<file path="config.mk">
export PLATFORM = asap7
export DESIGN_NAME = i2s_tx_fifo_master_flat
export DESIGN_NICKNAME = d
export VERILOG_FILES = /design/src/rtl/i2s_pkg.sv /design/src/rtl/i2s_tx_fifo_master_if.sv /design/src/rtl/i2s_sample_fifo.sv /design/src/rtl/i2s_tx_fifo_master.sv /design/src/flat_wrapper.sv
export SDC_FILE = /design/constraint.sdc
export NUM_CORES = 1
export LEC_CHECK = 0
export ABC_CLOCK_PERIOD_IN_PS = 440
export BUFFER_PORTS_ARGS = -buffer_cell BUFx3_ASAP7_75t_R
export CORE_MARGIN = 2
export CORE_UTILIZATION = 50
export CORNER = TC
export DETAILED_ROUTE_END_ITERATION = 7
export GPL_TIMING_DRIVEN = 0
export PLACE_DENSITY_LB_ADDON = 0.08
export SYNTH_ARGS = -nofsm -noshare
export SYNTH_HDL_FRONTEND = slang
export SYNTH_SLANG_ARGS = --single-unit
</file>
<file path="constraint.sdc">
# times in ps, capacitances in fF
create_clock -name clk -period 440 [get_ports clk]
set_input_delay 44 -clock clk [delete_from_list [all_inputs] [get_ports clk]]
set_output_delay 44 -clock clk [all_outputs]
set_load 2 [all_outputs]
</file>
<file path="src/rtl/i2s_pkg.sv">
// Shared constants and helpers for the I2S transmit slice.
package i2s_pkg;

  // Serial framing mode (runtime selectable)
  localparam logic MODE_LJ  = 1'b0;
  localparam logic MODE_I2S = 1'b1;

  // Channel select, matches the LRCLK level on the wire
  localparam logic LEFT  = 1'b0;
  localparam logic RIGHT = 1'b1;

  // Pointer width for a FIFO of the given depth (at least one bit)
  function automatic int fifo_ptr_w(input int depth);
    return (depth <= 2) ? 1 : $clog2(depth);
  endfunction

endpackage

</file>
<file path="src/rtl/i2s_tx_fifo_master_if.sv">
// Sample-pair write port of the I2S transmitter.
// Handshake: a pair {in_left, in_right} transfers on a rising clk edge where
// in_valid and in_ready are both 1; the source holds data stable while
// in_valid=1 and in_ready=0, and in_ready never depends on in_valid.
interface i2s_tx_fifo_master_if #(
  parameter int DATASIZE = 16
);
  logic                in_valid;
  logic                in_ready;
  logic [DATASIZE-1:0] in_left;
  logic [DATASIZE-1:0] in_right;

  modport master (output in_valid, output in_left, output in_right, input in_ready);
  modport slave  (input in_valid, input in_left, input in_right, output in_ready);
endinterface

</file>
<file path="src/rtl/i2s_sample_fifo.sv">
// Synchronous sample-pair FIFO with level output and no fall-through:
// rdata is always the oldest stored entry, a push is only visible after its edge.
module i2s_sample_fifo
  import i2s_pkg::*;
#(
  parameter int WIDTH = 32,
  parameter int DEPTH = 4,
  parameter int LVL_W = $clog2(DEPTH + 1)
) (
  input  logic             clk,
  input  logic             rst,
  input  logic             push,
  input  logic [WIDTH-1:0] wdata,
  input  logic             pop,
  output logic [WIDTH-1:0] rdata,
  output logic [LVL_W-1:0] level,
  output logic             full,
  output logic             empty
);
  localparam int PW = fifo_ptr_w(DEPTH);
  localparam logic [PW-1:0]    PTR_ONE = PW'(1);
  localparam logic [LVL_W-1:0] LVL_ONE = LVL_W'(1);

  logic [WIDTH-1:0] mem [DEPTH];
  logic [PW-1:0]    wr_ptr;
  logic [PW-1:0]    rd_ptr;
  logic             push_ok;
  logic             pop_ok;

  assign full    = (level == LVL_W'(DEPTH));
  assign empty   = (level == '0);
  assign push_ok = push & ~full;
  assign pop_ok  = pop & ~empty;
  assign rdata   = mem[rd_ptr];

  // Storage array, written on accepted pushes only
  always_ff @(posedge clk) begin
    if (push_ok) mem[wr_ptr] <= wdata;
  end

  // Pointers wrap naturally (DEPTH is a power of two); level tracks occupancy
  always_ff @(posedge clk or negedge rst) begin
    if (!rst) begin
      wr_ptr <= '0;
      rd_ptr <= '0;
      level  <= '0;
    end else begin
      if (push_ok) wr_ptr <= wr_ptr + PTR_ONE;
      if (pop_ok)  rd_ptr <= rd_ptr + PTR_ONE;
      case ({push_ok, pop_ok})
        2'b10:   level <= level + LVL_ONE;
        2'b01:   level <= level - LVL_ONE;
        default: level <= level;
      endcase
    end
  end

endmodule

</file>
<file path="src/rtl/i2s_tx_fifo_master.sv">
// I2S / left-justified master transmitter fed from a sample-pair FIFO.
// Optional macro I2S_TX_UNDERFLOW_CNT_EN adds a saturating underflow_count output.
module i2s_tx_fifo_master
  import i2s_pkg::*;
#(
  parameter int DATASIZE  = 16,
  parameter int SLOTSIZE  = 16,
  parameter int CLKDIV    = 4,
  parameter int FIFODEPTH = 4
) (
  input  logic                             clk,
  input  logic                             rst,
  input  logic                             enable,
  input  logic                             i2s_mode,
  i2s_tx_fifo_master_if.slave              in_if,
  output logic [$clog2(FIFODEPTH+1)-1:0]   fifo_level,
  output logic                             underflow,
`ifdef I2S_TX_UNDERFLOW_CNT_EN
  output logic [15:0]                      underflow_count,
`endif
  output logic                             BCLK,
  output logic                             LRCLK,
  output logic                             SDATA
);
  localparam int FRAME = 2 * SLOTSIZE;
  localparam int PW    = $clog2(FRAME);
  localparam int DW    = (CLKDIV > 1) ? $clog2(CLKDIV) : 1;
  localparam int PAIRW = 2 * DATASIZE;

  localparam logic [PW-1:0] P_LAST   = PW'(FRAME - 1);
  localparam logic [PW-1:0] P_SLOT   = PW'(SLOTSIZE);
  localparam logic [PW-1:0] P_ONE    = PW'(1);
  localparam logic [PW-1:0] P_DATA   = PW'(DATASIZE);
  localparam logic [DW-1:0] DIV_LAST = DW'(CLKDIV - 1);
  localparam logic [DW-1:0] DIV_ONE  = DW'(1);

  logic [DW-1:0]       div_cnt;
  logic [PW-1:0]       pos;
  logic [PAIRW-1:0]    cur_pair;
  logic                mode_r;
  logic                fall;
  logic                load;
  logic                push;
  logic                pop;
  logic                fifo_full;
  logic                fifo_empty;
  logic [PAIRW-1:0]    fifo_rdata;
  logic [PW-1:0]       pos_nxt;
  logic [PW-1:0]       load_pos;
  logic [PW-1:0]       q;
  logic                chan;
  logic [PW-1:0]       bidx;
  logic [PAIRW-1:0]    pair_nxt;
  logic [DATASIZE-1:0] smp;
  logic [DATASIZE-1:0] smp_sh;
  logic                bit_nxt;

  assign in_if.in_ready = ~fifo_full;
  assign push           = in_if.in_valid & ~fifo_full;
  assign fall           = enable && (div_cnt == DIV_LAST) && BCLK;
  assign pop            = load & ~fifo_empty;

  i2s_sample_fifo #(
    .WIDTH (PAIRW),
    .DEPTH (FIFODEPTH)
  ) u_fifo (
    .clk   (clk),
    .rst   (rst),
    .push  (push),
    .wdata ({in_if.in_left, in_if.in_right}),
    .pop   (pop),
    .rdata (fifo_rdata),
    .level (fifo_level),
    .full  (fifo_full),
    .empty (fifo_empty)
  );

  // Next frame position, wire-bit selection and the pair that bit comes from
  always_comb begin
    pos_nxt  = (pos == P_LAST) ? '0 : pos + P_ONE;
    q        = pos_nxt;
    load_pos = '0;
    if (mode_r == MODE_I2S) begin
      q        = (pos_nxt == '0) ? P_LAST : pos_nxt - P_ONE;
      load_pos = P_ONE;
    end
    chan     = (q >= P_SLOT) ? RIGHT : LEFT;
    bidx     = (chan == RIGHT) ? q - P_SLOT : q;
    load     = fall && (pos_nxt == load_pos);
    pair_nxt = cur_pair;
    if (load) pair_nxt = fifo_empty ? '0 : fifo_rdata;
    smp      = (chan == LEFT) ? pair_nxt[PAIRW-1:DATASIZE] : pair_nxt[DATASIZE-1:0];
    smp_sh   = smp << bidx;
    bit_nxt  = (bidx < P_DATA) ? smp_sh[DATASIZE-1] : 1'b0;
  end

  // Clock divider, frame sequencer and serial outputs; stop forces idle state
  always_ff @(posedge clk or negedge rst) begin
    if (!rst) begin
      div_cnt   <= '0;
      pos       <= P_LAST;
      cur_pair  <= '0;
      mode_r    <= MODE_LJ;
      BCLK      <= 1'b0;
      LRCLK     <= 1'b0;
      SDATA     <= 1'b0;
      underflow <= 1'b0;
    end else begin
      underflow <= 1'b0;
      if (!enable) begin
        div_cnt  <= '0;
        pos      <= P_LAST;
        cur_pair <= '0;
        mode_r   <= i2s_mode;
        BCLK     <= 1'b0;
        LRCLK    <= 1'b0;
        SDATA    <= 1'b0;
      end else if (div_cnt == DIV_LAST) begin
        div_cnt <= '0;
        BCLK    <= ~BCLK;
        if (BCLK) begin
          pos      <= pos_nxt;
          LRCLK    <= (pos_nxt >= P_SLOT);
          SDATA    <= bit_nxt;
          cur_pair <= pair_nxt;
          if (load && fifo_empty) underflow <= 1'b1;
        end
      end else begin
        div_cnt <= div_cnt + DIV_ONE;
      end
    end
  end

`ifdef I2S_TX_UNDERFLOW_CNT_EN
  // Saturating count of frames that started with no data available
  always_ff @(posedge clk or negedge rst) begin
    if (!rst) begin
      underflow_count <= '0;
    end else if (underflow && (underflow_count != 16'hFFFF)) begin
      underflow_count <= underflow_count + 16'd1;
    end
  end
`endif

endmodule

</file>
<file path="src/flat_wrapper.sv">
// flat-port wrapper written by rule: the top's interface ports become plain ports
module i2s_tx_fifo_master_flat import i2s_pkg::*;
#(
  parameter int DATASIZE  = 16,
  parameter int SLOTSIZE  = 16,
  parameter int CLKDIV    = 4,
  parameter int FIFODEPTH = 4
)
  (clk, rst, enable, i2s_mode, fifo_level, underflow, BCLK, LRCLK, SDATA, in_if_in_valid, in_if_in_left, in_if_in_right, in_if_in_ready);
  i2s_tx_fifo_master_if #(.DATASIZE(DATASIZE)) in_if_i ();
  input  logic clk;
  input  logic rst;
  input  logic enable;
  input  logic i2s_mode;
  output logic [$clog2(FIFODEPTH+1)-1:0] fifo_level;
  output logic underflow;
  output logic BCLK;
  output logic LRCLK;
  output logic SDATA;
  input wire logic [$bits(in_if_i.in_valid)-1:0] in_if_in_valid;
  input wire logic [$bits(in_if_i.in_left)-1:0] in_if_in_left;
  input wire logic [$bits(in_if_i.in_right)-1:0] in_if_in_right;
  output wire logic [$bits(in_if_i.in_ready)-1:0] in_if_in_ready;
  assign in_if_i.in_valid = in_if_in_valid;
  assign in_if_i.in_left = in_if_in_left;
  assign in_if_i.in_right = in_if_in_right;
  assign in_if_in_ready = in_if_i.in_ready;
  i2s_tx_fifo_master #(.DATASIZE(DATASIZE), .SLOTSIZE(SLOTSIZE), .CLKDIV(CLKDIV), .FIFODEPTH(FIFODEPTH)) u_core (.clk(clk), .rst(rst), .enable(enable), .i2s_mode(i2s_mode), .in_if(in_if_i), .fifo_level(fifo_level), .underflow(underflow), .BCLK(BCLK), .LRCLK(LRCLK), .SDATA(SDATA));
endmodule
</file>
<file path="asap7_excerpts/config.mk">
# Excerpt of asap7/config.mk
# The design's config.mk overrides what is set with ?=.
export DONT_USE_CELLS          = *x1p*_ASAP7* *xp*_ASAP7*
export DONT_USE_CELLS          += SDF* ICG*
export IO_PLACER_H             ?= M4
export IO_PLACER_V             ?= M5
export MIN_ROUTING_LAYER       ?= M2
export MIN_CLK_ROUTING_LAYER   ?= M4
export MAX_ROUTING_LAYER       ?= M7
</file>
<file path="asap7_excerpts/tech.lef">
# Excerpt of asap7/lef/asap7_tech_1x_201209.lef
LAYER M2
  TYPE ROUTING ;
  DIRECTION HORIZONTAL ;
  WIDTH 0.018 ;
  PITCH 0.045 0.036 ;
END M2
LAYER M3
  TYPE ROUTING ;
  DIRECTION VERTICAL ;
  PITCH 0.036 ;
  WIDTH 0.018 ;
END M3
LAYER M4
  TYPE ROUTING ;
  DIRECTION HORIZONTAL ;
  PITCH 0.048 ;
  WIDTH 0.024 ;
END M4
LAYER M5
  TYPE ROUTING ;
  DIRECTION VERTICAL ;
  PITCH 0.048 ;
  WIDTH 0.024 ;
END M5
LAYER M6
  TYPE ROUTING ;
  DIRECTION HORIZONTAL ;
  PITCH 0.064 ;
  WIDTH 0.032 ;
END M6
LAYER M7
  TYPE ROUTING ;
  DIRECTION VERTICAL ;
  PITCH 0.064 ;
  WIDTH 0.032 ;
  TYPE ROUTING ;
  DIRECTION VERTICAL ;
END M7
# Excerpt of asap7/lef/asap7sc7p5t_28_R_1x_220121a.lef
SITE asap7sc7p5t
  CLASS CORE ;
  SIZE 0.054 BY 0.270 ;
END asap7sc7p5t
</file>
<file path="asap7_excerpts/setRC.tcl">
# Excerpt of asap7/setRC.tcl
# kohm/um and fF/um, for estimates until the routed wires are extracted.
set_layer_rc -layer M2 -resistance 4.62311E-02 -capacitance 1.84542E-01
set_layer_rc -layer M3 -resistance 3.63251E-02 -capacitance 1.53955E-01
set_layer_rc -layer M4 -resistance 2.03083E-02 -capacitance 1.89434E-01
set_layer_rc -layer M5 -resistance 1.93005E-02 -capacitance 1.71593E-01
set_layer_rc -layer M6 -resistance 1.18619E-02 -capacitance 1.76146E-01
set_layer_rc -layer M7 -resistance 1.25311E-02 -capacitance 1.47030E-01
set_wire_rc -signal -resistance 3.23151E-02 -capacitance 1.73323E-01
set_wire_rc -clock -resistance 5.13971E-02 -capacitance 1.44549E-01
</file>
<file path="asap7_excerpts/cells.lib">
/* An excerpt, not the whole library; the values are those that the flow read. It holds, for a
   selection of cell families, the type with the most instances after synthesis of the first run. It
   also covers part of the worst setup path after layout of the first run. Delay tables are given
   for some arcs of that path. Of an arc's conditions, only those that set its delay on the path are
   kept. Units and nominal conditions, the same in each file, are given once. Other cells,
   attributes and tables are omitted. */
/* asap7/lib/NLDM/asap7sc7p5t_AO_RVT_TT_nldm_211120.lib.gz */
library (asap7sc7p5t_AO_RVT_TT_nldm_211120) {
  delay_model : table_lookup;
  capacitive_load_unit (1,ff);
  leakage_power_unit : "1pW";
  time_unit : "1ps";
  voltage_unit : "1V";
  nom_temperature : 25;
  nom_voltage : 0.7;
  operating_conditions (PVT_0P7V_25C) {
    process : 1;
    temperature : 25;
    voltage : 0.7;
  }
  lu_table_template (delay_template_7x7_x1) {
    variable_1 : input_net_transition;
    variable_2 : total_output_net_capacitance;
  }
  cell (AO21x1_ASAP7_75t_R) {
    area : 0.08748;
    leakage_power () {
      value : 121.333;
    }
    pin (Y) {
      direction : output;
      function : "(A1 * A2) + (B)";
    }
    pin (A1) {
      direction : input;
      capacitance : 0.556025;
    }
    pin (A2) {
      direction : input;
      capacitance : 0.57002;
    }
    pin (B) {
      direction : input;
      capacitance : 0.570737;
    }
  }
  cell (AO32x1_ASAP7_75t_R) {
    area : 0.11664;
    pin (Y) {
      direction : output;
      function : "(A1 * A2 * A3) + (B1 * B2)";
      timing () {
        related_pin : "B2";
        timing_sense : positive_unate;
        timing_type : combinational;
        when : "(A1 * A2 * !A3 * B1)";
        cell_rise (delay_template_7x7_x1) {
          index_1 ("5, 10, 20, 40, 80, 160, 320");
          index_2 ("0.72, 1.44, 2.88, 5.76, 11.52, 23.04, 46.08");
          values ( \
            "22.6965, 26.6416, 33.3191, 45.265, 68.1687, 113.601, 204.324", \
            "23.8189, 27.7718, 34.4384, 46.3885, 69.2966, 114.725, 205.456", \
            "26.075, 30.023, 36.6939, 48.6538, 71.5708, 117.01, 207.738", \
            "30.0345, 34.0447, 40.776, 52.785, 75.7383, 121.17, 211.9", \
            "36.021, 40.1772, 47.0888, 59.2653, 82.3312, 127.814, 218.505", \
            "44.5226, 48.9554, 56.1078, 68.466, 91.602, 137.29, 228.046", \
            "55.4938, 60.3708, 68.0421, 80.8343, 104.246, 149.85, 240.488" \
          );
        }
      }
    }
    pin (A1) {
      direction : input;
      capacitance : 0.502399;
    }
    pin (A2) {
      direction : input;
      capacitance : 0.416872;
    }
    pin (A3) {
      direction : input;
      capacitance : 0.465327;
    }
    pin (B1) {
      direction : input;
      capacitance : 0.443051;
    }
    pin (B2) {
      direction : input;
      capacitance : 0.401133;
    }
  }
}
/* asap7/lib/NLDM/asap7sc7p5t_INVBUF_RVT_TT_nldm_220122.lib.gz */
library (asap7sc7p5t_INVBUF_RVT_TT_nldm_211120) {
  cell (BUFx2_ASAP7_75t_R) {
    area : 0.0729;
    leakage_power () {
      value : 136.426;
    }
    pin (Y) {
      direction : output;
      function : "A";
    }
    pin (A) {
      direction : input;
      capacitance : 0.534279;
    }
  }
  cell (INVx1_ASAP7_75t_R) {
    area : 0.04374;
    leakage_power () {
      value : 51.1588;
    }
    pin (Y) {
      direction : output;
      function : "!A";
    }
    pin (A) {
      direction : input;
      capacitance : 0.619928;
    }
  }
}
/* asap7/lib/NLDM/asap7sc7p5t_SEQ_RVT_TT_nldm_220123.lib */
library (asap7sc7p5t_SEQ_RVT_TT_nldm_220123) {
  cell (DFFHQNx1_ASAP7_75t_R) {
    area : 0.2916;
    leakage_power () {
      value : 229.737;
    }
    pin (QN) {
      direction : output;
      function : "IQN";
    }
    pin (CLK) {
      direction : input;
      capacitance : 0.474736;
    }
    pin (D) {
      direction : input;
      capacitance : 0.558822;
    }
    ff (IQN,IQNN) {
      clocked_on : "CLK";
      next_state : "!D";
    }
  }
}
/* asap7/lib/NLDM/asap7sc7p5t_SIMPLE_RVT_TT_nldm_211120.lib.gz */
library (asap7sc7p5t_SIMPLE_RVT_TT_nldm_211120) {
  lu_table_template (delay_template_7x7_x1) {
    variable_1 : input_net_transition;
    variable_2 : total_output_net_capacitance;
  }
  cell (NOR2x1_ASAP7_75t_R) {
    area : 0.08748;
    leakage_power () {
      value : 82.0628;
    }
    pin (Y) {
      direction : output;
      function : "(!A * !B)";
    }
    pin (A) {
      direction : input;
      capacitance : 1.00136;
    }
    pin (B) {
      direction : input;
      capacitance : 1.01718;
    }
  }
  cell (OR3x2_ASAP7_75t_R) {
    area : 0.10206;
    pin (Y) {
      direction : output;
      function : "(A) + (B) + (C)";
      timing () {
        related_pin : "B";
        timing_sense : positive_unate;
        timing_type : combinational;
        cell_fall (delay_template_7x7_x1) {
          index_1 ("5, 10, 20, 40, 80, 160, 320");
          index_2 ("1.44, 2.88, 5.76, 11.52, 23.04, 46.08, 92.16");
          values ( \
            "34.2486, 38.3978, 45.0231, 56.0311, 75.8, 113.653, 188.683", \
            "35.4206, 39.5707, 46.188, 57.2336, 76.9991, 114.833, 189.881", \
            "37.7936, 41.9452, 48.5763, 59.6367, 79.4103, 117.25, 192.278", \
            "42.6835, 46.7935, 53.415, 64.4207, 84.1853, 122.031, 197.049", \
            "50.7643, 55.0868, 61.9103, 73.1987, 93.076, 130.97, 205.968", \
            "62.7933, 67.4338, 74.4996, 86.0082, 106.103, 144.356, 219.366", \
            "81.022, 86.0002, 93.5803, 105.477, 125.958, 164.139, 239.452" \
          );
        }
      }
    }
    pin (A) {
      direction : input;
      capacitance : 0.59146;
    }
    pin (B) {
      direction : input;
      capacitance : 0.551112;
    }
    pin (C) {
      direction : input;
      capacitance : 0.58047;
    }
  }
}
</file>
# After elaboration in Yosys (flattened, before gate mapping)

Memory sizes are Yosys's and may differ from the RTL's.
Index checks and enable logic that the tools add are counted.

$add $sub $neg: 8
Magnitude comparators: 3
Eq/ne operators: 8
Shift-type cells: 1
Muxes and demuxes: 33
Bitwise operators: 7
Reduce and logical (&&, ||, !) cells: 8

Operators with widths:

| operator              | count |
|---|---|
| $mux W32              | 5 |
| $mux W5               | 7 |
| $mux W1               | 17 |
| $mux W16              | 1 |
| $shl A16 B5 Y16       | 1 |
| $ge A5 B5 Y1 const B  | 2 |
| $add A2 B1 Y2 const B | 3 |
| $pmux W3 S2           | 1 |
| $add A5 B1 Y5 const B | 1 |
| $eq A5 B5 Y1          | 1 |
| $eq A5 B5 Y1 const B  | 1 |
| $logic_not A5 Y1      | 1 |
| $lt A5 B5 Y1 const B  | 1 |
| $sub A5 B1 Y5 const B | 1 |
| $sub A5 B5 Y5 const B | 1 |
| $and A1 B1 Y1         | 4 |
| $eq A2 B2 Y1 const B  | 2 |
| $logic_and A1 B1 Y1   | 4 |
| $mux W2               | 2 |
| $ne A2 B1 Y1 const B  | 2 |
| $add A3 B1 Y3 const B | 1 |
| $eq A3 B3 Y1 const B  | 1 |
| $logic_not A3 Y1      | 1 |
| $not A1 Y1            | 3 |
| 4 further kinds       | 4 |

Flip-flop bits (word level): 51
Memory bits (writable): 128
Bits of input ports: 37
Memories: 1

Memory list:

| memory            | words | bits a word | read ports | clocked after memory_dff | write ports | line                  | text |
|---|---|---|---|---|---|---|---|
| u_core.u_fifo.mem | 4     | 32          | 1          | 0                        | 1           | i2s_sample_fifo.sv:24 | `logic [WIDTH-1:0] mem [DEPTH];` |

# Longest topological paths before layout

Gate-level depths: netlist of the first run.

Depth in word-level cells: 13
Gate-level depth with buffers: 12
Mapped depth without buffers: 9

# Modules after synthesis

A second synthesis of the first run with hierarchy kept.

Cell total of the unflattened synthesis: 980
Area total of the unflattened synthesis: 130.068 um2

By module, submodules not included:

| module             | times used | cells each | area each (um2) | sequential area each (um2) |
|---|---|---|---|---|
| i2s_sample_fifo    | 1          | 708        | 92.423          | 39.978 |
| i2s_tx_fifo_master | 1          | 272        | 37.646          | 16.680 |

# Worst setup path after synthesis of the first run

No wires, ideal clock.

Path kind: reg2reg
Start: register u_core.div_cnt[0]
End: register u_core.SDATA
Setup time: 8.7 ps
Arrival time: 388.8 ps
Required time: 431.3 ps
Path slack: 42.5 ps
Cell stages (with the launch flop): 12
Path buffers: 2
Period minus slack after synthesis: 397.5 ps
Cells stage by stage: DFFASRHQNx1 OR3x1 BUFx3 OR3x2 AO211x2 BUFx6f AO32x1 AO22x1 OR4x1 AND4x1 OR3x1 AO32x1

Cells in the longest elaborated chain, start to end: 11
Elaborated cells between the ends (all ways): 13

Ends and longest elaborated chain:

| what                              | line                                                | text |
|---|---|---|
| from (decl)                       | i2s_tx_fifo_master.sv:37                            | `logic [DW-1:0] div_cnt;` |
| from (signal assigned)            | i2s_tx_fifo_master.sv:129                           | `div_cnt <= div_cnt + DIV_ONE;` |
| $eq A2 B2 Y1 (*)                  | i2s_tx_fifo_master.sv:60, i2s_tx_fifo_master.sv:118 |  |
| $logic_and A1 B1 Y1 (2 in series) | i2s_tx_fifo_master.sv:60                            | `assign fall = enable && (div_cnt == DIV_LAST) && BCLK;` |
| $logic_and A1 B1 Y1               | i2s_tx_fifo_master.sv:89                            | `load = fall && (pos_nxt == load_pos);` |
| $mux W32                          | i2s_tx_fifo_master.sv:91                            | `if (load) pair_nxt = fifo_empty ? '0 : fifo_rdata;` |
| $mux W16                          | i2s_tx_fifo_master.sv:92                            | `smp = (chan == LEFT) ? pair_nxt[PAIRW-1:DATASIZE] : pair_nxt[DATASIZE-1:0];` |
| $shl A16 B5 Y16                   | i2s_tx_fifo_master.sv:93                            | `smp_sh = smp << bidx;` |
| $mux W1                           | i2s_tx_fifo_master.sv:94                            | `bit_nxt = (bidx < P_DATA) ? smp_sh[DATASIZE-1] : 1'b0;` |
| $mux W1                           | i2s_tx_fifo_master.sv:121                           | `if (BCLK) begin` |
| $mux W1                           | i2s_tx_fifo_master.sv:118                           | `end else if (div_cnt == DIV_LAST) begin` |
| $mux W1                           | i2s_tx_fifo_master.sv:110                           | `if (!enable) begin` |
| to (signal assigned)              | i2s_tx_fifo_master.sv:124                           | `SDATA <= bit_nxt;` |
| to (decl)                         | i2s_tx_fifo_master.sv:23                            | `output logic SDATA` |

Mark *: on every way between the ends. The rest lies on a longest branch, timed or not. The select of a mux whose other input is x is not followed.
A chain may end at the register's enable or synchronous reset.

# Worst setup path after layout of the first run

Same ends and word-level chain as after synthesis.

# Cells and area after synthesis of the first run, for the excerpt's cell types

Instances and area:

| cell type        | count | area (um2) |
|---|---|---|
| AO21x1           | 169   | 14.784 |
| NOR2x1           | 137   | 11.985 |
| DFFHQNx1         | 128   | 37.325 |
| INVx1            | 75    | 3.280 |
| BUFx2            | 67    | 4.884 |
| AO32x1           | 27    | 3.149 |
| OR3x2            | 1     | 0.102 |
| other types (25) | 338   | 50.578 |
| total            | 942   | 126.088 |

# Worst setup path after layout of the first run, arc by arc

With extracted wires. A load is pins plus wire; the timer also models wire resistance, so a delay can differ from the table's value at that load.

Path kind: reg2reg
Launch clock arrival: 87.4 ps

Arcs:

| cell type   | pins      | edge in and out | wire delay to the input (ps) | input slew (ps) | fanout | output load (fF) | cell delay (ps) | output arrival (ps) |
|---|---|---|---|---|---|---|---|---|
| DFFASRHQNx1 | CLK to QN | rise to fall    | 0.0                          | 19.3            | 4      | 3.12             | 73.0            | 160.4 |
| OR3x1       | B to Y    | fall to fall    | 0.4                          | 40.4            | 1      | 0.64             | 35.1            | 195.9 |
| BUFx3       | A to Y    | fall to fall    | 0.0                          | 11.8            | 8      | 6.94             | 25.5            | 221.4 |
| OR3x2       | B to Y    | fall to fall    | 1.6                          | 22.2            | 4      | 3.91             | 44.7            | 267.8 |
| AOI21x1     | B to Y    | fall to rise    | 0.3                          | 24.0            | 8      | 6.45             | 37.7            | 305.7 |
| BUFx2       | A to Y    | rise to rise    | 2.6                          | 66.3            | 10     | 7.23             | 44.3            | 352.5 |
| AO32x1      | A1 to Y   | rise to rise    | 0.8                          | 38.3            | 2      | 1.46             | 35.2            | 388.6 |
| AND3x1      | A to Y    | rise to rise    | 0.2                          | 20.0            | 1      | 0.74             | 26.1            | 415.0 |
| OR4x1       | B to Y    | rise to rise    | 0.1                          | 13.3            | 1      | 1.40             | 19.6            | 434.6 |
| AND4x1      | C to Y    | rise to rise    | 0.3                          | 16.3            | 1      | 0.64             | 30.8            | 465.7 |
| OR3x1       | B to Y    | rise to rise    | 0.0                          | 13.8            | 1      | 0.48             | 15.7            | 481.4 |
| AO32x1      | B2 to Y   | rise to rise    | 0.0                          | 7.8             | 1      | 0.63             | 22.8            | 504.3 |

Arrival time: 504.3 ps
Required time: 511.9 ps
Path slack: 7.5 ps

==> flow_summary_export.csv, run 1 <==
group,metric,value,unit
placement,port_buffers,43,
floorplan,rows,58,
clock_tree,clock-root-buffer,"BUFx4",
layout,nNetsFinal,1164,
worst_setup_path,crit_start,"u_core.div_cnt[0]",
sta,setup_tns,0,ps
worst_setup_path,required,512,ps
synth,synth_cell_types,32,
drt,m2Wirelength,1190,um
synth,syn_inst,942,
floorplan,die_h,19.9,um
sta,worst_slack,7.52,ps
synth,syn_area_per_cell,0.134,sq um
clock_tree,clk_pin_slew_worst_paths,23,ps
drt,first_pass_iters,4,
drt,dr_wl_m3,1470,um
worst_hold_path,hold_depth,5,
layout,drive_above_1_share,30.3,%
clock_tree,cts.sinks,179,
worst_setup_path,worstSetupStartpointType,"flop",
worst_setup_path,cp-end-kind,"flop",
worst_setup_path,worstSetupEndpoint,"u_core.SDATA",
drt,drt_wl_total,2980,um
synth,ys_seq_elements,179,
worst_setup_path,max_stage_delay,73,ps
synth,yosysWarningCount,1,
worst_setup_path,reg2regPathDepth,11,
outcome,status,"completed",
worst_setup_path,cp_max_fo,10,
global_route,grt-ovfl-total,0,
global_route,grt_max_degree,48,
drt,wl_m4,271,um
pwr,ir_drop,3.97,mV
synth,ys_seq_area_share,44.9,%
sta,maxSlewHeadroom,51.1,%
placement,hpwl,2050,um
sta,worst_pin_slew,157,ps
floorplan,die_width,19.9,um
clock_tree,numCtsBuffers,17,
worst_setup_path,arrival,504,ps
sta,fin_crit,432,ps
worst_setup_path,reg2reg_slack,8,ps
clock_tree,cts_tree,"built",
clock_tree,htreeDepth,4,
layout,area_growth_syn_to_layout,17.6,%
sta,skew,7.75,ps
sta,setup_viol,0,
drt,vias,9283,
global_route,grt_pass1_wl,4510,um
worst_setup_path,path_cells,"OR3x1, BUFx3, OR3x2, AOI21x1, BUFx2, AO32x1, AND3x1, OR4x1, AND4x1, OR3x1, AO32x1",
pwr,leakage,115,nW
global_route,grt_pass1_vias,8135,
sta,rsz0062_at_grt,"false",
floorplan,core,248,sq um
pwr,power_density,14000,nW/um^2
flow_run,cap_violations,0,
worst_setup_path,r2r-end,"u_core.SDATA",
worst_setup_path,reg2reg_from,"u_core.div_cnt[0]",
floorplan,start_util,50.9,%
clock_tree,insertion_delay,89,ps
drt,final_antenna_net_count,0,
sta,finalHoldViolations,0,
floorplan,ios,45,
clock_tree,clockBufferDepth,2,
floorplan,die_area,395,sq um
drt,routed_via_density,7.39,
synth,async_reset_ff_share,28.5,%
synth,synth_area,126,sq um
worst_setup_path,crit_slowest_cell,"DFFASRHQNx1",
placement,place.gp.congestion,0.587,
worst_setup_path,criticalPathCategory,"reg -> reg",
worst_hold_path,hold_path_class,"in -> reg",
sta,slew_viol_final,0,
sta,fmax,2310,MHz
synth,ys.flop_type,"DFFHQNx1",
global_route,grtUsageTotal,9.08,%
drt,remaining_drc_errors,0,
sta,fin_crit_sh,98.3,%
layout,n_antenna_cell,0,
placement,place_ws,13.1,ps
drt,wl_per_cell,2.38,um
drt,dr.first_iter.drc_count,294,
[report_power, final]
group          switching (mW)  total [mW]  internal (mW)  leakage [nW]
clock network           0.233       0.427          0.194          8.00
registers               0.141       0.912          0.772          37.2
logic                   0.351       0.738          0.387          69.5
total                   0.724        2.08           1.35           115
[cells in the final DEF (no fill, tap or decap), drive strengths merged]
cell type	n
DFFHQN	128
AO32	27
OR4	4
OA222	1
OAI22	7
OA22	3
AOI21	6
OAI21	28
OR2	33
DFFASRHQN	51
AND4	3
BUF	205
AOI211	2
OA21	13
OR3	18
TIEHI	51
OA211	37
AOI22	1
NAND2	46
AO22	29
XNOR2	12
AND3	13
NOR3	1
AO21	169
AND2	19
XOR2	6
CKINVDC	10
INV	79
AO211	1
NOR2	137
[area by class of cell]
cell class                      instances  area (sq um)
Tie cell                               51          2.23
Inverter                               75          3.28
Clock inverter                         14          3.99
Buffer                                 71          5.38
Fill cell                            1342          99.5
Clock buffer                           18          3.48
Multi-Input combinational cell        616          60.8
Sequential cell                       179          56.7
Tap cell                              116          3.38
Timing Repair Buffer                  116          9.10
[Yosys cell counts, types with 27 or more instances]
| master | n | area (sq um) |
|---|---|---|
| NAND2x1 | 46 | 4.02 |
| OAI21x1 | 28 | 3.27 |
| AO32x1 | 27 | 3.15 |
| OR2x2 | 33 | 2.89 |
| NOR2x1 | 137 | 12.0 |
| AO21x1 | 169 | 14.8 |
| DFFASRHQNx1 | 51 | 19.3 |
| INVx1 | 75 | 3.28 |
| AO22x1 | 29 | 3.81 |
| BUFx2 | 67 | 4.88 |
| DFFHQNx1 | 128 | 37.3 |
| OA211x2 | 37 | 4.32 |
[worst min-delay path by stage]
stage | startpoint | to | slack [ps]
2_1_floorplan | rst | u_core.pos[0] | 17
3_3_place_gp | u_core.cur_pair[4] | u_core.cur_pair[4] | 58
3_5_place_dp | u_core.cur_pair[4] | u_core.cur_pair[4] | 58
4_1_cts | enable | u_core.BCLK | 3
5_1_grt | enable | u_core.BCLK | 0.6
6_report | in_if_in_left[5] | u_core.u_fifo.mem[0][21] | 2
[cells by family (layout without fill, tap and decap cells)]
group	count (synthesis)	count (layout)	synth area share, %
AND/OR/NAND/NOR	274	274	19.2
AO/OA/AOI/OAI	324	324	26.7
other	1	51	0.0347
buffers and inverters	146	294	6.85
XOR/XNOR	18	18	2.29
flip-flops	179	179	44.9
[worst max-delay path, delay by kind of cell (launching register included)]
family                 cells  cell delay (ps)
AND/OR/NAND/NOR            6              172
AO/OA/AOI/OAI              3               96
flip-flops                 1               73
buffers and inverters      2               70
[state kept, by name, summed over array words and instances (netlist names), 2 cells and up]
register and cells:
u_core.div_cnt 2, u_core.u_fifo.mem 128, u_core.u_fifo.rd_ptr 2, u_core.u_fifo.wr_ptr 2, u_core.pos 5, u_core.cur_pair 32, u_core.u_fifo.level 3
[metrics by stage]
| step | instance area (sq um) | total power, mW | hold WS (ps) | cells | utilization [%] |
|---|---|---|---|---|---|
| floorplan | 128 | 1.54 | 17.3 | 992 | - |
| global placement | 135 | 1.65 | 57.9 | 1151 | 54.7 |
| detailed placement | 135 | 1.65 | 57.7 | 1151 | 54.7 |
| CTS | 148 | 2.08 | 2.80 | 1255 | 59.8 |
| global route | 148 | 2.14 | 0.569 | 1256 | 59.8 |
| finish | 148 | 2.08 | 1.90 | 1256 | 59.8 |
[what timing repair did]
item	in CTS	in global routing
hold buffers	72	0
endpoints found under the hold margin	181	0
setup buffers	0	1
endpoints found under the setup margin	0	1
resized for setup	0	2
[metal layers]
layer / GRT usage, % / up-vias / share of wire, %
M5: 1.35 / 0 / 1.6
M3: 18.6 / 501 / 49
M4: 2.54 / 49 / 9.1
M2: 21.6 / 5217 / 40
M1: - / 3516 / -
M7: 0 / - / 0
M6: 0 / 0 / 0
(Power assumes the default switching activity.)
==> run 2, diff against run 1 <==
--- a/config.mk
+++ b/config.mk
@@ -7,12 +7,13 @@
 export LEC_CHECK = 0
 export ABC_CLOCK_PERIOD_IN_PS = 440
 export BUFFER_PORTS_ARGS = -buffer_cell BUFx3_ASAP7_75t_R
+export CORE_ASPECT_RATIO = 1.1
 export CORE_MARGIN = 2
 export CORE_UTILIZATION = 50
 export CORNER = TC
 export DETAILED_ROUTE_END_ITERATION = 7
 export GPL_TIMING_DRIVEN = 0
-export PLACE_DENSITY_LB_ADDON = 0.08
+export PLACE_DENSITY = 0.73
 export SYNTH_ARGS = -nofsm -noshare
 export SYNTH_HDL_FRONTEND = slang
 export SYNTH_SLANG_ARGS = --single-unit
==> flow_summary_export.csv, run 2 (same netlist as run 1, synthesis figures left out) <==
group,metric,value,unit
worst_setup_path,path_cells,"OR3x1, BUFx3, OR3x2, AO211x2, BUFx2, AO32x1, OA21x2, OA21x2, AND3x1, OR3x1, AO32x1",
clock_tree,insertion_delay,88,ps
pwr,report.power.total,2.09,mW
clock_tree,clock-root-buffer,"BUFx4",
sta,skew,8.52,ps
drt,wl_m4,252,um
pwr,power_density,14100,nW/um^2
sta,slew_viol_final,0,
worst_hold_path,hold_path_class,"in -> reg",
sta,setup_viol,0,
global_route,grt_pass1_wl,4310,um
layout,layout_commonest_cell,"AO21x1",
drt,wl_per_cell,2.23,um
global_route,grt_max_degree,45,
worst_setup_path,required,517,ps
floorplan,die_area,395,sq um
worst_hold_path,hold_depth,3,
layout,multiInputGateArea,60.8,sq um
sta,rsz0062_at_grt,"false",
drt,final_antenna_net_count,0,
layout,largest_reg_flops,128,
drt,vias,9123,
floorplan,rows,61,
worst_setup_path,max_stage_delay,67,ps
layout,seq_area,56.7,sq um
global_route,grtUsageTotal,8.48,%
sta,setup_tns,0,ps
clock_tree,numCtsBuffers,17,
placement,place.gp.congestion,0.615,
sta,finalHoldViolations,0,
sta,fmax,2340,MHz
worst_setup_path,cp_max_fo,10,
worst_setup_path,criticalPathCategory,"reg -> reg",
layout,final_cell_mix,"AO21x1, BUFx2, NOR2x1",
layout,area_growth_syn_to_layout,17.8,%
sta,worst_pin_slew,148,ps
floorplan,start_util,50.8,%
layout,layout_top_registers,"u_core.u_fifo.mem (128), u_core.cur_pair (32), u_core.pos (5)",
sta,fin_crit,427,ps
sta,fin_crit_sh,97.0,%
floorplan,ios,45,
worst_setup_path,cp-end-kind,"flop",
clock_tree,clockBufferDepth,2,
worst_setup_path,worstSetupStartpointType,"flop",
drt,first_pass_iters,5,
layout,drive_above_1_share,30.5,%
floorplan,core,248,sq um
global_route,grt_pass1_vias,8148,
layout,n_antenna_cell,0,
global_route,grt-ovfl-total,0,
layout,design_area,148,sq um
layout,nNetsFinal,1168,
drt,dr.first_iter.drc_count,196,
worst_setup_path,reg2regPathDepth,11,
placement,hpwl,1970,um
floorplan,die_width,19.1,um
drt,routed_via_density,7.21,
drt,dr_wl_m3,1420,um
worst_setup_path,crit_slowest_cell,"DFFASRHQNx1",
clock_tree,clk_pin_slew_worst_paths,20,ps
drt,m2Wirelength,1070,um
pwr,ir_drop,4.47,mV
placement,placed_area,136,sq um
drt,remaining_drc_errors,0,
clock_tree,cts_tree,"built",
worst_setup_path,arrival,504,ps
outcome,status,"completed",
clock_tree,htreeDepth,4,
layout,regMostFlops,"u_core.u_fifo.mem",
drt,drt_wl_total,2820,um
clock_tree,cts.sinks,179,
floorplan,die_h,20.7,um
flow_run,cap_violations,0,
placement,port_buffers,43,
pwr,leakage,116,nW
sta,maxSlewHeadroom,53.7,%
layout,n_fill_cell,1305,
run 2: through the flow:
stage / setup WS (ps) / cells / util (%) / hold WS [ps]
2_1_floorplan: 42.5 / 992 / - / 17.3
3_3_place_gp: 14.6 / 1157 / 54.6 / 57.3
3_5_place_dp: 14.6 / 1157 / 54.6 / 56.8
4_1_cts: 7.52 / 1261 / 59.7 / 0.105
5_1_grt: 7.46 / 1266 / 59.8 / 0.348
6_report: 13.3 / 1266 / 59.8 / 4.03
run 2: worst paths after layout:
kind,start,slack (ps),endpoint
min in group asynchronous,rst,11,u_core.cur_pair[11]
max reg2reg,u_core.div_cnt[0],13,u_core.SDATA
min reg2reg,u_core.cur_pair[4],57,u_core.cur_pair[4]
max,u_core.div_cnt[0],13,u_core.SDATA
max in group asynchronous,rst,344,u_core.mode_r
min,enable,4,u_core.BCLK
run 2: layout make-up:
class                      count  share of cell area [%]
multi-input combinational    616                    40.9
sequential                   179                    38.2
timing repair buffer         121                    6.40
buffer                        70                    3.55
clock buffer                  20                    2.94
tap                          122                    2.40
inverter                      75                    2.21
clock inverter                12                    1.93
tie                           51                    1.50
run 2: repair_timing:
| action | CTS | global route |
|---|---|---|
| endpoints found under the setup margin | 0 | 1 |
| setup buffers | 0 | 4 |
| hold buffers | 72 | 2 |
| resized for setup | 0 | 0 |
| hold endpoints to repair | 181 | 7 |
run 2: routing by layer:
metal,part of all wire (%),vias to the layer above,track usage [%]
M4,8.9,75,1.64
M1,-,3524,-
M5,2.9,2,2.11
M2,38,4984,19.9
M7,0,-,0
M6,0.14,0,0
M3,50,538,17.6
run 2: power by group:
group	switching, mW	internal (mW)
clock network	0.211	0.230
registers	0.141	0.773
logic	0.349	0.388
run 2: critical path: cells and delay by family (launching register included):
kind            cells  cell delay, ps
simple gates        4             124
buf+inv             2              63
flops               1              67
compound gates      5             158
==> run 3, diff against run 2 <==
--- a/config.mk
+++ b/config.mk
@@ -16,4 +16,6 @@
 export PLACE_DENSITY = 0.73
 export SYNTH_ARGS = -nofsm -noshare
 export SYNTH_HDL_FRONTEND = slang
+export SYNTH_HIERARCHICAL = 1
+export SYNTH_MINIMUM_KEEP_SIZE = 0
 export SYNTH_SLANG_ARGS = --single-unit
==> flow_summary_export.csv, run 3 <==
group,metric,value,unit
worst_setup_path,r2r-end,"u_core/SDATA",
synth,yosysWarningCount,34,
pwr,swShare,32.2,%
floorplan,ios,45,
clock_tree,clk_pin_slew_worst_paths,19,ps
clock_tree,htreeDepth,4,
global_route,grtUsageTotal,8.32,%
sta,maxSlewHeadroom,45.9,%
placement,place_ws,10.1,ps
drt,m2Wirelength,1070,um
sta,skew,6.26,ps
worst_hold_path,hold_path_class,"in -> reg",
synth,ys_seq_elements,179,
layout,nNetsFinal,1208,
synth,ys_top_cells_by_count,"DFFHQNx1, INVx1, NOR2x1, AO21x2, AO21x1",
synth,synth_cell_types,33,
layout,final_cell_mix,"DFFHQNx1, INVx1, BUFx2",
placement,hpwl,1930,um
worst_setup_path,required,506,ps
worst_setup_path,reg2reg_from,"u_core/pos[0]",
clock_tree,insertion_delay,86,ps
clock_tree,numCtsBuffers,17,
sta,worst_pin_slew,173,ps
pwr,leakage,132,nW
synth,syn_inst,980,
sta,worst_slack,10.6,ps
layout,regMostFlops,"u_core/u_fifo/mem",
drt,vias,9095,
worst_hold_path,hold_depth,3,
synth,syn_area_per_cell,0.133,sq um
worst_hold_path,hold_start,"in_if_in_left[10]",
worst_hold_path,holdPathEnd,"u_core/u_fifo/mem[2][26]",
placement,place.gp.congestion,0.586,
synth,synth_area,130,sq um
worst_setup_path,reg2reg_slack,11,ps
worst_setup_path,worstSetupStartpointType,"flop",
layout,layout_top_registers,"u_core/u_fifo/mem (128), u_core/cur_pair (32), u_core/pos (5)",
pwr,power.share.combinational,40.1,%
drt,wl_per_cell,2.12,um
floorplan,core,256,sq um
drt,first_pass_iters,4,
floorplan,start_util,50.8,%
layout,layout_commonest_cell,"DFFHQNx1",
drt,wl_m4,214,um
floorplan,die_h,20.9,um
drt,drt_wl_total,2780,um
worst_setup_path,cp-end-kind,"flop",
pwr,power_density,14800,nW/um^2
sta,setup_tns,0,ps
pwr,seq_power_share,39.7,%
sta,fin_crit,429,ps
worst_setup_path,criticalPathCategory,"reg -> reg",
layout,drive_above_1_share,39.1,%
global_route,grt_pass1_wl,4320,um
floorplan,rows,62,
clock_tree,clock-root-buffer,"BUFx4",
drt,dr.first_iter.drc_count,250,
worst_setup_path,crit_start,"u_core/pos[0]",
layout,n_antenna_cell,0,
synth,ys.flop_type,"DFFHQNx1",
layout,final_util,59.6,%
layout,design_area,153,sq um
global_route,grt_max_degree,49,
sta,finalHoldViolations,0,
sta,rsz0062_at_grt,"false",
worst_setup_path,arrival,495,ps
drt,remaining_drc_errors,0,
layout,area_growth_syn_to_layout,17.3,%
sta,hold_slack,3.72,ps
synth,synth_top_area_share,28.7,%
synth,yosys.cell_count.top_type,"DFFHQNx1",
synth,ys_seq_area_share,43.6,%
sta,slew_viol_final,0,
pwr,ir_drop,5.41,mV
worst_setup_path,reg2regPathDepth,11,
pwr,p_switching,0.726,mW
outcome,status,"completed",
flow_run,cap_violations,0,
synth,synth_top_area_cell,"DFFHQNx1",
global_route,grt_pass1_vias,8389,
floorplan,die_width,19.4,um
clock_tree,cts.sinks,179,
worst_setup_path,cp_max_fo,10,
clock_tree,cts_tree,"built",
pwr,clockPowerShare,20.2,%
sta,setup_viol,0,
sta,fin_crit_sh,97.6,%
drt,final_antenna_net_count,0,
sta,fmax,2330,MHz
synth,synth.area.top_cells,"DFFHQNx1, DFFASRHQNx1, AO21x2",
synth,async_reset_ff_share,28.5,%
global_route,grt-ovfl-total,0,
placement,placed_area,140,sq um
clock_tree,clockBufferDepth,2,
layout,largest_reg_flops,128,
drt,dr_wl_m3,1430,um
placement,port_buffers,44,
drt,routed_via_density,6.95,
pwr,cell_internal_pwr,1.53,mW
floorplan,die_area,405,sq um
[run 3: kinds of logic after synthesis]
| family | Yosys count | synth area share, % |
|---|---|---|
| flops | 179 | 43.6 |
| compound gates | 331 | 26.6 |
| simple gates | 271 | 18.4 |
| xor+xnor | 11 | 1.36 |
| buf+inv | 186 | 10.0 |
| other cells | 2 | 0.0673 |
[run 3: final cells by class]
class	count	area [sq um]
flip-flops and latches	179	56.7
clock buffers	22	4.84
repair buffers	123	9.64
multi-input cells	613	60.3
plain buffers	69	7.90
well taps	124	3.62
fillers	1399	103
tie cells	51	2.23
clock inverters	10	2.22
inverters	117	5.12
[run 3: per-stage QoR]
step,cells,total power [mW]
6_report,1308,2.25
5_1_grt,1308,2.32
4_1_cts,1306,2.25
3_5_place_dp,1197,1.80
3_3_place_gp,1197,1.79
2_1_floorplan,1029,1.68
[run 3: how the worst max path moves through the flow]
stage	depth (start not counted)	to
4_1_cts	10	u_core/SDATA
6_report	11	u_core/SDATA
3_5_place_dp	10	u_core/SDATA
2_1_floorplan	10	u_core/SDATA
5_1_grt	11	u_core/SDATA
3_3_place_gp	10	u_core/SDATA
[run 3: power groups by stage]
| stage | clock, mW | sequential [mW] | combinational [mW] |
|---|---|---|---|
| 3_5_place_dp | 0 | 0.911 | 0.887 |
| 4_1_cts | 0.456 | 0.896 | 0.903 |
| 6_report | 0.455 | 0.895 | 0.904 |
| 2_1_floorplan | 0 | 0.900 | 0.783 |
| 5_1_grt | 0.470 | 0.905 | 0.943 |
| 3_3_place_gp | 0 | 0.910 | 0.883 |
[run 3: routing by layer]
layer / part of all wire [%] / vias to the layer above / GRT usage [%]
M5: 2.3 / 2 / 1.79
M3: 52 / 469 / 17.5
M6: 0 / 0 / 0
M4: 7.7 / 57 / 1.86
M7: 0 / - / 0
M2: 38 / 4968 / 19.1
M1: - / 3599 / -
[run 3: critical path, stage by stage (launching register included)]
cell	delay [ps]
DFFASRHQNx1	62
BUFx6f	27
OR4x1	48
OA22x2	35
AO211x2	32
BUFx6f	25
OR3x1	37
AO21x1	26
OA211x2	38
OA33x2	42
AOI21x1	12
AO221x1	21
[run 3: what timing repair did]
action                                  in CTS  in global routing
resized for setup                            0                  1
setup buffers                                0                  2
endpoints found under the setup margin       0                  1
hold buffers                                77                  0
endpoints found under the hold margin      178                  0
